`src/rtl/en_reg_fifo.sv`:
```
// en_reg_fifo: in-order FIFO built from per-word enabled registers, registered read port.
// Define EN_REG_FIFO_ERR_FLAGS_EN to add sticky ovf/udf error outputs.
module en_reg_fifo #(
  parameter int DATA_W = 8,
  parameter int ADDR_W = 3
) (
  input  logic              clk,
  input  logic              rst_n,
  input  logic              wr_en,
  input  logic [DATA_W-1:0] wr_data,
  input  logic              rd_en,
  output logic [DATA_W-1:0] rd_data,
  output logic              full,
  output logic              empty,
  output logic [ADDR_W:0]   count
`ifdef EN_REG_FIFO_ERR_FLAGS_EN
  ,
  output logic              ovf,
  output logic              udf
`endif
);
  localparam int DEPTH = 2**ADDR_W;
  logic [DATA_W-1:0] mem_q [DEPTH];
  logic [DEPTH-1:0]  wen;
  logic [ADDR_W-1:0] wr_ptr_q, wr_ptr_d, rd_ptr_q, rd_ptr_d;
  logic [ADDR_W:0]   count_q, count_d;
  logic [DATA_W-1:0] rd_data_q, rd_data_d;
  logic              wr_acc, rd_acc;
  always_comb begin
    wr_acc    = wr_en && !full;
    rd_acc    = rd_en && !empty;
    wr_ptr_d  = wr_ptr_q + ADDR_W'(wr_acc);
    rd_ptr_d  = rd_ptr_q + ADDR_W'(rd_acc);
    count_d   = count_q + (ADDR_W+1)'(wr_acc) - (ADDR_W+1)'(rd_acc);
    rd_data_d = rd_acc ? mem_q[rd_ptr_q] : rd_data_q;
    wen       = '0;
    wen[wr_ptr_q] = wr_acc;
  end
  // storage words carry no reset; the empty guard keeps unwritten words unobservable
  always_ff @(posedge clk) begin
    for (int i = 0; i < DEPTH; i++)
      if (wen[i]) mem_q[i] <= wr_data;
  end
  always_ff @(posedge clk or negedge rst_n) begin
    if (!rst_n) begin
      wr_ptr_q  <= '0;
      rd_ptr_q  <= '0;
      count_q   <= '0;
      rd_data_q <= '0;
    end else begin
      wr_ptr_q  <= wr_ptr_d;
      rd_ptr_q  <= rd_ptr_d;
      count_q   <= count_d;
      rd_data_q <= rd_data_d;
    end
  end
  assign rd_data = rd_data_q;
  assign count   = count_q;
  assign full    = count_q == (ADDR_W+1)'(DEPTH);
  assign empty   = count_q == '0;
`ifdef EN_REG_FIFO_ERR_FLAGS_EN
  logic ovf_q, ovf_d, udf_q, udf_d;
  always_comb begin
    ovf_d = ovf_q || (wr_en && full);
    udf_d = udf_q || (rd_en && empty);
  end
  always_ff @(posedge clk or negedge rst_n) begin
    if (!rst_n) begin
      ovf_q <= 1'b0;
      udf_q <= 1'b0;
    end else begin
      ovf_q <= ovf_d;
      udf_q <= udf_d;
    end
  end
  assign ovf = ovf_q;
  assign udf = udf_q;
`endif
endmodule
```
`config.mk`:
```
export PLATFORM = asap7
export DESIGN_NAME = en_reg_fifo
export DESIGN_NICKNAME = d
export VERILOG_FILES = /design/src/rtl/en_reg_fifo.sv
export SDC_FILE = /design/constraint.sdc
export NUM_CORES = 1
export LEC_CHECK = 0
export ABC_AREA = 1
export BUFFER_PORTS_ARGS = -buffer_cell BUFx2_ASAP7_75t_R
export CAP_MARGIN = 30
export CELL_PAD_IN_SITES_DETAIL_PLACEMENT = 2
export CELL_PAD_IN_SITES_GLOBAL_PLACEMENT = 2
export CORE_UTILIZATION = 30
export CORNER = BC
export CTS_CLUSTER_DIAMETER = 20
export DETAILED_ROUTE_END_ITERATION = 10
export PLACE_DENSITY_LB_ADDON = 0.1
export SLEW_MARGIN = 20
export SYNTH_ARGS = -nofsm -noshare
export SYNTH_HDL_FRONTEND = slang
export SYNTH_SLANG_ARGS = --single-unit
```
`constraint.sdc`:
```
# times in ps, capacitances in fF
create_clock -name clk -period 390 [get_ports clk]
set_clock_uncertainty 10 [all_clocks]
set_input_delay 78 -clock clk [delete_from_list [all_inputs] [get_ports clk]]
set_output_delay 78 -clock clk [all_outputs]
set_load 5 [all_outputs]
```
# Yosys cells after proc, flatten, opt, wreduce, memory -nomap -nowiden
# Memories as Yosys holds them, arrays and structs flattened. A register that Yosys moved wholly into a read port is not among the register bits.
# Index checks and enable logic that the tools add are counted.
# totals
reg_bits,10
latch_bits,0
ram_bits,64
romBits,0
input_bits,12
out_inout_bits,14
word_cells,65
mem_count,1
# op_classes
addsub,4
n_mul,0
div,0
n_lt_le_gt_ge,2
eq_ne,1
shifts,0
muxes,39
bitwise,1
reduce_logical,14
# memory_table
memory,depth,word_bits,read_ports,rd_clocked_by_memory_dff,write_ports,line,source
mem_q,8,8,1,1,1,23,logic [DATA_W-1:0] mem_q [DEPTH];
# op_table
cell,count
2-to-1 mux 8 bit,7
OR reduction 8 bit,7
2-to-1 mux 1 bit,24
2-to-1 mux 3 bit,7
bitwise AND 8 bit,1
adder 3 x 1 -> 3 bit,2
adder 4 x 1 -> 4 bit,1
== test 4 bit (second input constant),1
zero test 4 bit,1
less-than comparator 3 x 4 -> 1 bit (second input constant),1
subtractor 4 x 1 -> 4 bit,1
demux 1 bit (select 3 bit),1
greater-or-equal comparator 3 x 1 -> 1 bit (second input constant),1
logical AND 1 bit,3
zero test 1 bit,3

# Logic depth before layout (Yosys ltp)
# Gate-level depths: netlist (run 1).
# logic_depth
depth_word,15
depth_mapped,9
mapped_depth_nobuf,7

# Least setup slack after synthesis (run 1)
# No wires, ideal clock.
# synth_path
path_type,register to register
from,register count_q[3] (netlist: count[3])
to,register count_q[2] (netlist: count[2])
setup_time_ps,14.7
arrival_ps,194.7
required_ps,365.3
path_slack_ps,170.6
stages_incl_launch_ff,8
n_path_buf,0
period_less_slack_ps,219.4
path_cell_list,DFFASRHQNx1 -> INVx4 -> NAND2x1 -> OAI21x1 -> XNOR2x2 -> NAND2x1 -> FAx1 -> XNOR2x2
# synth_via
elab_chain_cells,5
elab_cells_between_ends,8
classes_between,add/sub: 2; eq/ne: 1; reduce/logical: 5
# synth_rtl
item,line,source
"start, declared",26,"logic [ADDR_W:0] count_q, count_d;"
"start signal, assigned",53,count_q <= count_d;
== test 4 bit,59,assign full = count_q == (ADDR_W+1)'(DEPTH);
zero test 1 bit,30,wr_acc = wr_en && !full;
logical AND 1 bit,30,
adder 4 x 1 -> 4 bit,34,count_d = count_q + (ADDR_W+1)'(wr_acc) - (ADDR_W+1)'(rd_acc);
subtractor 4 x 1 -> 4 bit *,34,
net count_d[2],26,
# The timed path passes the listed nets; every way through them passes the cells marked *.

# Worst setup path after layout (run 1)
# layout_path
from,register count_q[0] (netlist: count[0])
to,output port empty
# layout_via
elab_chain_cells,1
# layout_rtl
item,line,source
zero test 4 bit,60,assign empty = count_q == '0;
"end, declared",14,"output logic empty,"
# Every way passes these cells.

==> results of run 1 <==
-- how the worst min path moves through the flow --
stage | from | to
after detailed placement | mem_q[4][4] | mem_q[4][4]
after floorplan | mem_q[0][0] | mem_q[0][0]
final | rst_n | count[3]
after global routing | rst_n | count[3]
after global placement | mem_q[4][4] | mem_q[4][4]
after CTS | rst_n | count[3]
-- registers in the layout (all words and copies together), names as in the netlist --
name and count:
rd_data 8, mem_q 64, rd_ptr_q 3, count 4
wr_ptr_q 3
-- kinds of logic (layout without fill, tap and decap cells) --
kind of cell	after synthesis	in the layout	share of synthesized area (%)
AO/OA/AOI/OAI	186	186	31.9
AND/OR/NAND/NOR	95	95	15.7
flip-flops	82	82	41.6
buffers and inverters	80	104	7.41
XOR/XNOR	11	11	2.88
adder cells (fa/ha/maj)	1	1	0.333
other	1	18	0.0715
-- cell usage after synthesis (2+ instances only) --
cell type,instances
NAND2x1,50
BUFx6f,3
DFFHQNx1,64
AND2x2,3
DFFASRHQNx1,18
OA21x2,9
NAND2x2,4
AOI21x1,17
NOR3x1,2
OAI21x1,91
NOR2x1,23
NOR2x2,2
BUFx2,15
BUFx3,4
XOR2x2,9
INVx1,55
XNOR2x2,2
AO21x1,69
NAND3x1,10
-- layout make-up --
cell class / instances / area (um2)
well taps: 104 / 3.03
flip-flops and latches: 82 / 25.5
multi-input cells: 293 / 31.1
repair buffers: 31 / 2.35
clock buffers: 16 / 1.95
inverters: 57 / 2.55
fillers: 1151 / 133
tie cells: 18 / 0.787
-- stage by stage --
step / area, um2 / hold slack (ps) / instances / total power [W]
global route: 67.3 / 22.6 / 601 / 0.00205
floorplan: 62.0 / 31.6 / 473 / 0.00163
global placement: 65.3 / 32.6 / 585 / 0.00176
CTS: 67.3 / 24.7 / 601 / 0.00199
detailed placement: 65.3 / 32.9 / 585 / 0.00177
finish: 67.3 / 24.5 / 601 / 0.00197
-- report_power, final --
| part | internal (W) | switching, W | total, W |
|---|---|---|---|
| Clock | 0.000123 | 0.000109 | 0.000231 |
| Combinational | 0.000408 | 0.000629 | 0.00104 |
| Sequential | 0.000605 | 0.000100 | 0.000705 |
-- layer usage --
layer	routed length, um	share of wire [%]	vias up	global-route usage (%)
M7	0	0	-	0
M5	30	2.1	0	1.68
M4	39	2.7	36	1.59
M2	649	45	2285	15.9
M1	-	-	1540	-
M6	0	0	0	0
M3	732	50	65	14.5
==> results.ini, run 1 <==
[power_and_ir_drop]
p_leak_nw = 33.2
vdd_ir_drop_max_mv = 4.59
cellPowerDensity_mw_per_mm2 = 29300

[floorplan]
num_rows = 52
io-pin-count = 26
dieArea_um2 = 265
start_util_pct = 30.6
die_h_um = 16.3
dieWidth_um = 16.3
core_area_um2 = 200

[drt]
dr.pass1.iters = 2
wl_per_cell_um = 2.42
route.detailed.drc = 0
detail_route.vias_per_cell = 6.53
postRouteAntennaNets = 0
finalWirelength_um = 1450
drt_iter0_markers = 50
num_vias = 3926

[run_status]
status = completed

[critical_path]
r2r_setup_slack_ps = 136
start_kind = flop
crit_path_frequent_cell = AND2x2
critical_path_class = reg -> out
cp_data_required_time_ps = 302
worstRegToRegCells = 6
cp.arrival_ps = 170
rr_endpoint = mem_q[3][7]
crit_cells = 3
critPathMaxStageDelay_ps = 59
endpoint_kind = output port
crit_slowest_cell = DFFASRHQNx1
path_max_fanout = 5
crit_end = empty
cp_num_buf_inv = 1
cp_top_family = flip-flops
cp-startpoint = count[0]
path_cells = AND2x2 > AND2x2 > BUFx2
worstReg2RegStart = wr_ptr_q[2]

[sta]
tightestPinTransition_ps = 144
maxSlewHeadroom_pct = 55.1
drv_slew = 0
setup_viol = 0
final_hold_viol_count = 0
totalNegativeSetupSlack_ps = 0
period_share_pct = 66.2
fmax_mhz = 3870
fin_crit_ps = 258
setup_ws_ps = 132
rsz0062_at_grt = false

[place]
dpl_worst_slack_ps = 132
place.gp.congestion = 0.527
hpwlAfterDp_um = 1040
portBuffers = 25

[cells_and_area]
syn_to_final_growth_pct = 9.96
layout_common_cells = OAI21x1, AO21x1, DFFHQNx1
finalNetCount = 505
final_common_cell = OAI21x1
diodes = 0
finish.utilization_pct = 33.6
drive_gt1_share_pct = 15.9

[clock_network]
cts_buffer_depth = 2
path_clk_slew_ps = 19
numCtsBuffers = 9
cts_tree = built
cts_max_level = 3
clkLatencyLatePin_ps = 48
post-cts-setup-buffers = 0
cts_resized = 0
cts_root_buffer = BUFx4
ctsHoldBuffers = 0
cts_sinks = 82

[logic_synthesis]
ys_ff_latch = 82
syn_area_um2 = 61.2
async_flop_share_pct = 22.0
synth_area_per_cell_um2 = 0.134
yosys-top-cells-area = DFFHQNx1, OAI21x1, DFFASRHQNx1, AO21x1, NAND2x1
synth_top_area_cell = DFFHQNx1
synth_cell_types = 25
synth_warnings = 1
synth-seq-area-share_pct = 41.6
synth_top_area_share_pct = 30.5
syn_inst = 456
ys.flop_type = DFFHQNx1

[worst_hold_path]
hp-class = in -> async

[global_routing]
grt_max_degree = 37
grt_overflow = 0
grt_pass1_vias = 3902
grt_usage_pct = 6.97
grt_first_pass_wirelength_um = 2220

[run]
drv_cap = 0

(Power assumes the default switching activity.)
==> run 2: changes to the inputs <==
- clock period: 390 -> 225 ps (I/O delays scaled with it)
==> results.ini, run 2 (synthesized netlist as in run 1, its figures left out) <==
[clock_network]
cts_buffer_depth = 2  ; unchanged
path_clk_slew_ps = 20  ; was 19 ps
cts_max_level = 3  ; unchanged
cts_sinks = 82  ; unchanged
numCtsBuffers = 9  ; unchanged
clkLatencyLatePin_ps = 49  ; was 48 ps
cts_tree = built  ; unchanged
cts_root_buffer = BUFx4  ; unchanged

[drt]
drt_iter0_markers = 60  ; was 50
dr.pass1.iters = 3  ; was 2
wl_m4_um = 32  ; was 39 um
wl_m3_um = 756  ; was 732 um
route.detailed.drc = 0  ; unchanged
detail_route.vias_per_cell = 6.37  ; was 6.53
finalWirelength_um = 1470  ; was 1450 um
num_vias = 4060  ; was 3926
postRouteAntennaNets = 0  ; unchanged
wl_per_cell_um = 2.30  ; was 2.42 um
wl_m2_um = 644  ; was 649 um

[place]
dp.cells = 599  ; was 585
hpwlAfterDp_um = 1070  ; was 1040 um
portBuffers = 25  ; unchanged
place.gp.congestion = 0.536  ; was 0.527

[critical_path]
cp.arrival_ps = 163  ; was 170 ps
path_max_fanout = 4  ; was 5
endpoint_kind = output port  ; unchanged
critical_path_class = reg -> out  ; unchanged
cp_data_required_time_ps = 170  ; was 302 ps
start_kind = flop  ; unchanged

[sta]
tightestPinTransition_ps = 122  ; was 144 ps
fin_crit_ps = 218
maxSlewHeadroom_pct = 61.9  ; was 55.1%
drv_slew = 0  ; unchanged
setup_viol = 0  ; unchanged
period_share_pct = 97.0
final_hold_viol_count = 0  ; unchanged
fmax_mhz = 4580
whs_ps = 2.85  ; was 24.5 ps

[floorplan]
num_rows = 52  ; unchanged
die_h_um = 16.3  ; unchanged
io-pin-count = 26  ; unchanged
dieWidth_um = 16.3  ; unchanged
core_area_um2 = 200  ; unchanged
dieArea_um2 = 265  ; unchanged
start_util_pct = 30.6  ; unchanged

[cells_and_area]
stdcell_count = 637  ; was 601
layout_common_cells = OAI21x1, AO21x1, DFFHQNx1  ; unchanged
syn_to_final_growth_pct = 15.3  ; was 9.96%
drive_gt1_share_pct = 21.6  ; was 15.9%
largest_reg_flops = 64  ; unchanged
final_common_cell = OAI21x1  ; unchanged
finish.utilization_pct = 35.2  ; was 33.6%
regMostFlops = mem_q  ; unchanged
diodes = 0  ; unchanged
finalNetCount = 541  ; was 505

[power_and_ir_drop]
p_int_w = 0.00199  ; was 0.00114 W
clockPowerShare_pct = 10.7  ; was 11.7%
p_seq_share_pct = 35.1  ; was 35.7%
vdd_ir_drop_max_mv = 6.55  ; was 4.59 mV
total_power_w = 0.00349  ; was 0.00197 W
p_sw_w = 0.00150  ; was 0.000838 W
p_leak_nw = 36.9  ; was 33.2 nW
cellPowerDensity_mw_per_mm2 = 49500  ; was 29300 mW/mm2
comb_power_share_pct = 54.2  ; was 52.6%
sw_frac_of_total_pct = 42.9  ; was 42.5%

[global_routing]
grt_max_degree = 37  ; unchanged
grt_overflow = 0  ; unchanged
grt_pass1_vias = 4076  ; was 3902
grt_usage_pct = 7.04  ; was 6.97%
grt_first_pass_wirelength_um = 2240  ; was 2220 um

[worst_hold_path]
hp-class = in -> async  ; unchanged

[run]
drv_cap = 0  ; unchanged

[run_status]
status = completed  ; unchanged

-- run 2: cell count changes in the layout (fill, tap and decap cells not counted), sizes merged --
| cell | previous run | this run |
|---|---|---|
| BUF | 47 | 78 |
| INV | 57 | 62 |
-- run 2: power by group through the flow --
stage          registers (W)  clock network, W  logic, W
2_1_floorplan        0.00121                 0   0.00161
3_3_place_gp         0.00125                 0   0.00184
3_5_place_dp         0.00126                 0   0.00186
4_1_cts              0.00123          0.000382   0.00187
5_1_grt              0.00125          0.000400   0.00199
6_report             0.00123          0.000374   0.00189
-- run 2: timing repair --
item | CTS | global route
pin swaps | 1 | 5
hold buffers | 4 | 1
setup endpoints to repair | 6 | 35
setup buffers | 5 | 12
endpoints found under the hold margin | 21 | 1
cloned | 0 | 0
resized for setup | 0 | 1
-- run 2: metrics by stage --
step | setup WS, ps | instance area (um2) | TNS, ps
floorplan | 5.59 | 62.0 | 0
detailed placement | 4.52 | 66.8 | 0
global route | -0.645 | 70.6 | -0.645
CTS | 1.92 | 69.3 | 0
finish | 6.73 | 70.6 | 0
global placement | 8.07 | 66.8 | 0
-- run 2: path summary, 6_finish.rpt --
| kind | from | to | slack [ps] | cells after the start |
|---|---|---|---|---|
| setup reg to reg | count[1] | count[2] | 8 | 7 |
| min in group clk | wr_data[3] | mem_q[7][3] | 3 | 3 |
| max in group asynchronous | rst_n | rd_data[5] | 185 | 2 |
| hold reg to reg | mem_q[3][0] | mem_q[3][0] | 33 | 2 |
| hold / removal | rst_n | count[1] | 3 | 2 |
| setup / recovery | count[1] | empty | 7 | 3 |
-- run 2: layout make-up --
class,count,area [um2]
tie,18,0.787
timing repair buffer,67,5.79
sequential,82,25.5
clock buffer,11,1.33
fill,1141,130
clock inverter,5,0.437
inverter,57,2.55
tap,104,3.03
multi-input combinational,293,31.1
-- run 2: per-layer routing --
metal / track usage [%] / part of all wire [%]
M2: 15.9 / 44
M6: 0 / 0
M7: 0 / 0
M4: 1.16 / 2.2
M5: 2.05 / 2.3
M3: 14.8 / 51
-- run 2: critical path: stages (launching register included) --
cell	delay, ps
DFFASRHQNx1	54
AND2x2	26
AND2x2	17
BUFx3	16
==> run 3: changes to the inputs <==
- ABC_AREA: 1 -> 0
==> results.ini, run 3 <==
[clock_network]
clkLatencyLatePin_ps = 48  ; was 49 ps
cts_max_level = 3  ; unchanged
cts_buffer_depth = 2  ; unchanged
cts_tree = built  ; unchanged
path_clk_slew_ps = 19  ; was 20 ps
cts_sinks = 82  ; unchanged
numCtsBuffers = 9  ; unchanged
cts_root_buffer = BUFx4  ; unchanged

[drt]
wl_per_cell_um = 2.32  ; was 2.30 um
detail_route.vias_per_cell = 6.53  ; was 6.37
finalWirelength_um = 1400  ; was 1470 um
postRouteAntennaNets = 0  ; unchanged
drt_iter0_markers = 123  ; was 60
num_vias = 3925  ; was 4060
route.detailed.drc = 0  ; unchanged
dr.pass1.iters = 3  ; unchanged

[critical_path]
cp.arrival_ps = 162  ; was 163 ps
worstRegToRegCells = 7  ; unchanged
start_kind = flop  ; unchanged
crit_path_frequent_cell = BUFx3  ; was AND2x2
path_cells = BUFx3 > AND3x4 > AND2x2 > BUFx3  ; was AND2x2 > AND2x2 > BUFx3
critical_path_class = reg -> out  ; unchanged
path_max_fanout = 2  ; was 4
cp_data_required_time_ps = 170  ; about the same
endpoint_kind = output port  ; unchanged
critPathMaxStageDelay_ps = 46  ; was 54 ps
crit_slowest_cell = DFFASRHQNx1  ; unchanged

[logic_synthesis]
synth_commonest_cells = AO21x1, DFFHQNx1, INVx1, AND3x1, NOR2x1  ; was OAI21x1, AO21x1, DFFHQNx1, INVx1, NAND2x1
synth_top_area_cell = DFFHQNx1  ; unchanged
syn_inst = 448  ; was 456
synth_warnings = 1  ; unchanged
synth_cell_types = 34  ; was 25
ys.flop_type = DFFHQNx1  ; unchanged
synth-seq-area-share_pct = 43.4  ; was 41.6%
async_flop_share_pct = 22.0  ; unchanged
syn_area_um2 = 58.8  ; was 61.2 um2
synth_area_per_cell_um2 = 0.131  ; was 0.134 um2
synth_top_area_share_pct = 31.8  ; was 30.5%
yosys-top-cells-area = DFFHQNx1, AO21x1, DFFASRHQNx1, AND3x1, NOR2x1  ; was DFFHQNx1, OAI21x1, DFFASRHQNx1, AO21x1, NAND2x1
ys_ff_latch = 82  ; unchanged
synth.most_common_cell = AO21x1  ; was OAI21x1

[cells_and_area]
syn_to_final_growth_pct = 11.0  ; was 15.3%
finalNetCount = 507  ; was 541
drive_gt1_share_pct = 23.4  ; was 21.6%
diodes = 0  ; unchanged
layout_common_cells = AO21x1, DFFHQNx1, INVx1  ; was OAI21x1, AO21x1, DFFHQNx1
stdcell_count = 601  ; was 637
largest_reg_flops = 64  ; unchanged
final_common_cell = AO21x1  ; was OAI21x1
regMostFlops = mem_q  ; unchanged

[floorplan]
dieArea_um2 = 256  ; was 265 um2
num_rows = 51  ; was 52
die_h_um = 16.0  ; was 16.3 um
start_util_pct = 30.6  ; about the same
dieWidth_um = 16.0  ; was 16.3 um
io-pin-count = 26  ; unchanged
core_area_um2 = 192  ; was 200 um2

[sta]
setup_ws_ps = 8.33  ; was 6.73 ps
fmax_mhz = 4620  ; was 4580 MHz
setup_viol = 0  ; unchanged
tightestPinTransition_ps = 70.5  ; was 122 ps
period_share_pct = 96.3  ; was 97.0%
whs_ps = 2.70  ; was 2.85 ps
fin_crit_ps = 217  ; was 218 ps
drv_slew = 0  ; unchanged
rsz0062_at_grt = false
final_hold_viol_count = 0  ; unchanged
maxSlewHeadroom_pct = 78.0  ; was 61.9%

[power_and_ir_drop]
vdd_ir_drop_max_mv = 6.81  ; was 6.55 mV
p_leak_nw = 35.2  ; was 36.9 nW
total_power_w = 0.00308  ; was 0.00349 W
cellPowerDensity_mw_per_mm2 = 47200  ; was 49500 mW/mm2

[place]
dp.cells = 577  ; was 599
portBuffers = 25  ; unchanged
hpwlAfterDp_um = 1010  ; was 1070 um
dpl_worst_slack_ps = 17.7  ; was 4.52 ps
place.gp.congestion = 0.554  ; was 0.536

[global_routing]
grt_max_degree = 34  ; was 37
grt_usage_pct = 6.72  ; was 7.04%
grt_pass1_vias = 3730  ; was 4076
grt_overflow = 0  ; unchanged
grt_first_pass_wirelength_um = 2110  ; was 2240 um

[worst_hold_path]
hp-class = in -> async  ; unchanged

[run_status]
status = completed  ; unchanged

[run]
drv_cap = 0  ; unchanged

[run 3: cell count changes after synthesis, sizes merged, moves of 8 or more]
cell and delta:
AND3 +46, AO21 +17, AO22 +8, NAND2 -21, NAND3 -9, NOR2 +11, OA211 +14, OA31 +8
OAI21 -89
[run 3: metal layers]
layer | wire, um | global-route usage [%] | up-vias
M2 | 673 | 16.9 | 2257
M1 | - | - | 1558
M4 | 48 | 1.63 | 22
M7 | 0 | 0 | -
M3 | 651 | 12.6 | 88
M5 | 23 | 1.70 | 0
M6 | 0 | 0 | 0
[run 3: through the flow]
stage / utilization, % / cell area, um2 / setup TNS (ps)
3_5_place_dp: 32.7 / 62.8 / 0
3_3_place_gp: 32.7 / 62.8 / 0
2_1_floorplan: - / 59.6 / -16.6
5_1_grt: 34.0 / 65.2 / 0
6_report: 34.0 / 65.2 / 0
4_1_cts: 33.9 / 65.0 / 0
[run 3: path summary, 6_finish.rpt]
check	startpoint	endpoint	slack [ps]
hold reg to reg	mem_q[6][0]	mem_q[6][0]	27
min in group clk	wr_data[1]	mem_q[3][1]	10
hold / removal	rst_n	rd_data[5]	3
setup reg to reg	count[0]	count[2]	10
max in group asynchronous	rst_n	wr_ptr_q[1]	187
setup / recovery	count[2]	full	8
[run 3: critical path, delay by kind of cell (launching register included)]
family | cells | cell delay (ps)
buffers and inverters | 2 | 34
flip-flops | 1 | 46
AND/OR/NAND/NOR | 2 | 34
[run 3: cell families (layout without fill, tap and decap cells)]
kind of cell,Yosys count,count (layout),synth area share (%)
AOI/OAI and AO/OA,141,141,25.4
and+or+nand+nor,130,130,19.8
buffers and inverters,86,120,9.10
DFF,82,82,43.4
xor gates and xnor gates,7,7,1.94
adders and majority gates,1,1,0.347
other,1,18,0.0744
[run 3: power by group]
group | internal, W | switching [W]
Clock | 0.000152 | 0.000192
Combinational | 0.000728 | 0.000792
Sequential | 0.00103 | 0.000185
[run 3: repair_timing]
action | in CTS | in global routing
cloned | 0 | 0
hold endpoints to repair | 18 | 0
hold buffers | 1 | 0
setup buffers | 6 | 1
gates resized for setup | 0 | 3
endpoints found under the setup margin | 1 | 1
[run 3: cell type report]
| class | count | area, um2 |
|---|---|---|
| fillers | 1101 | 127 |
| multi-input cells | 279 | 28.1 |
| flip-flops and latches | 82 | 25.5 |
| repair buffers | 45 | 3.72 |
| well taps | 102 | 2.97 |
| inverters | 59 | 2.60 |
| clock buffers | 14 | 1.50 |
| tie cells | 18 | 0.787 |
| clock inverters | 2 | 0.117 |
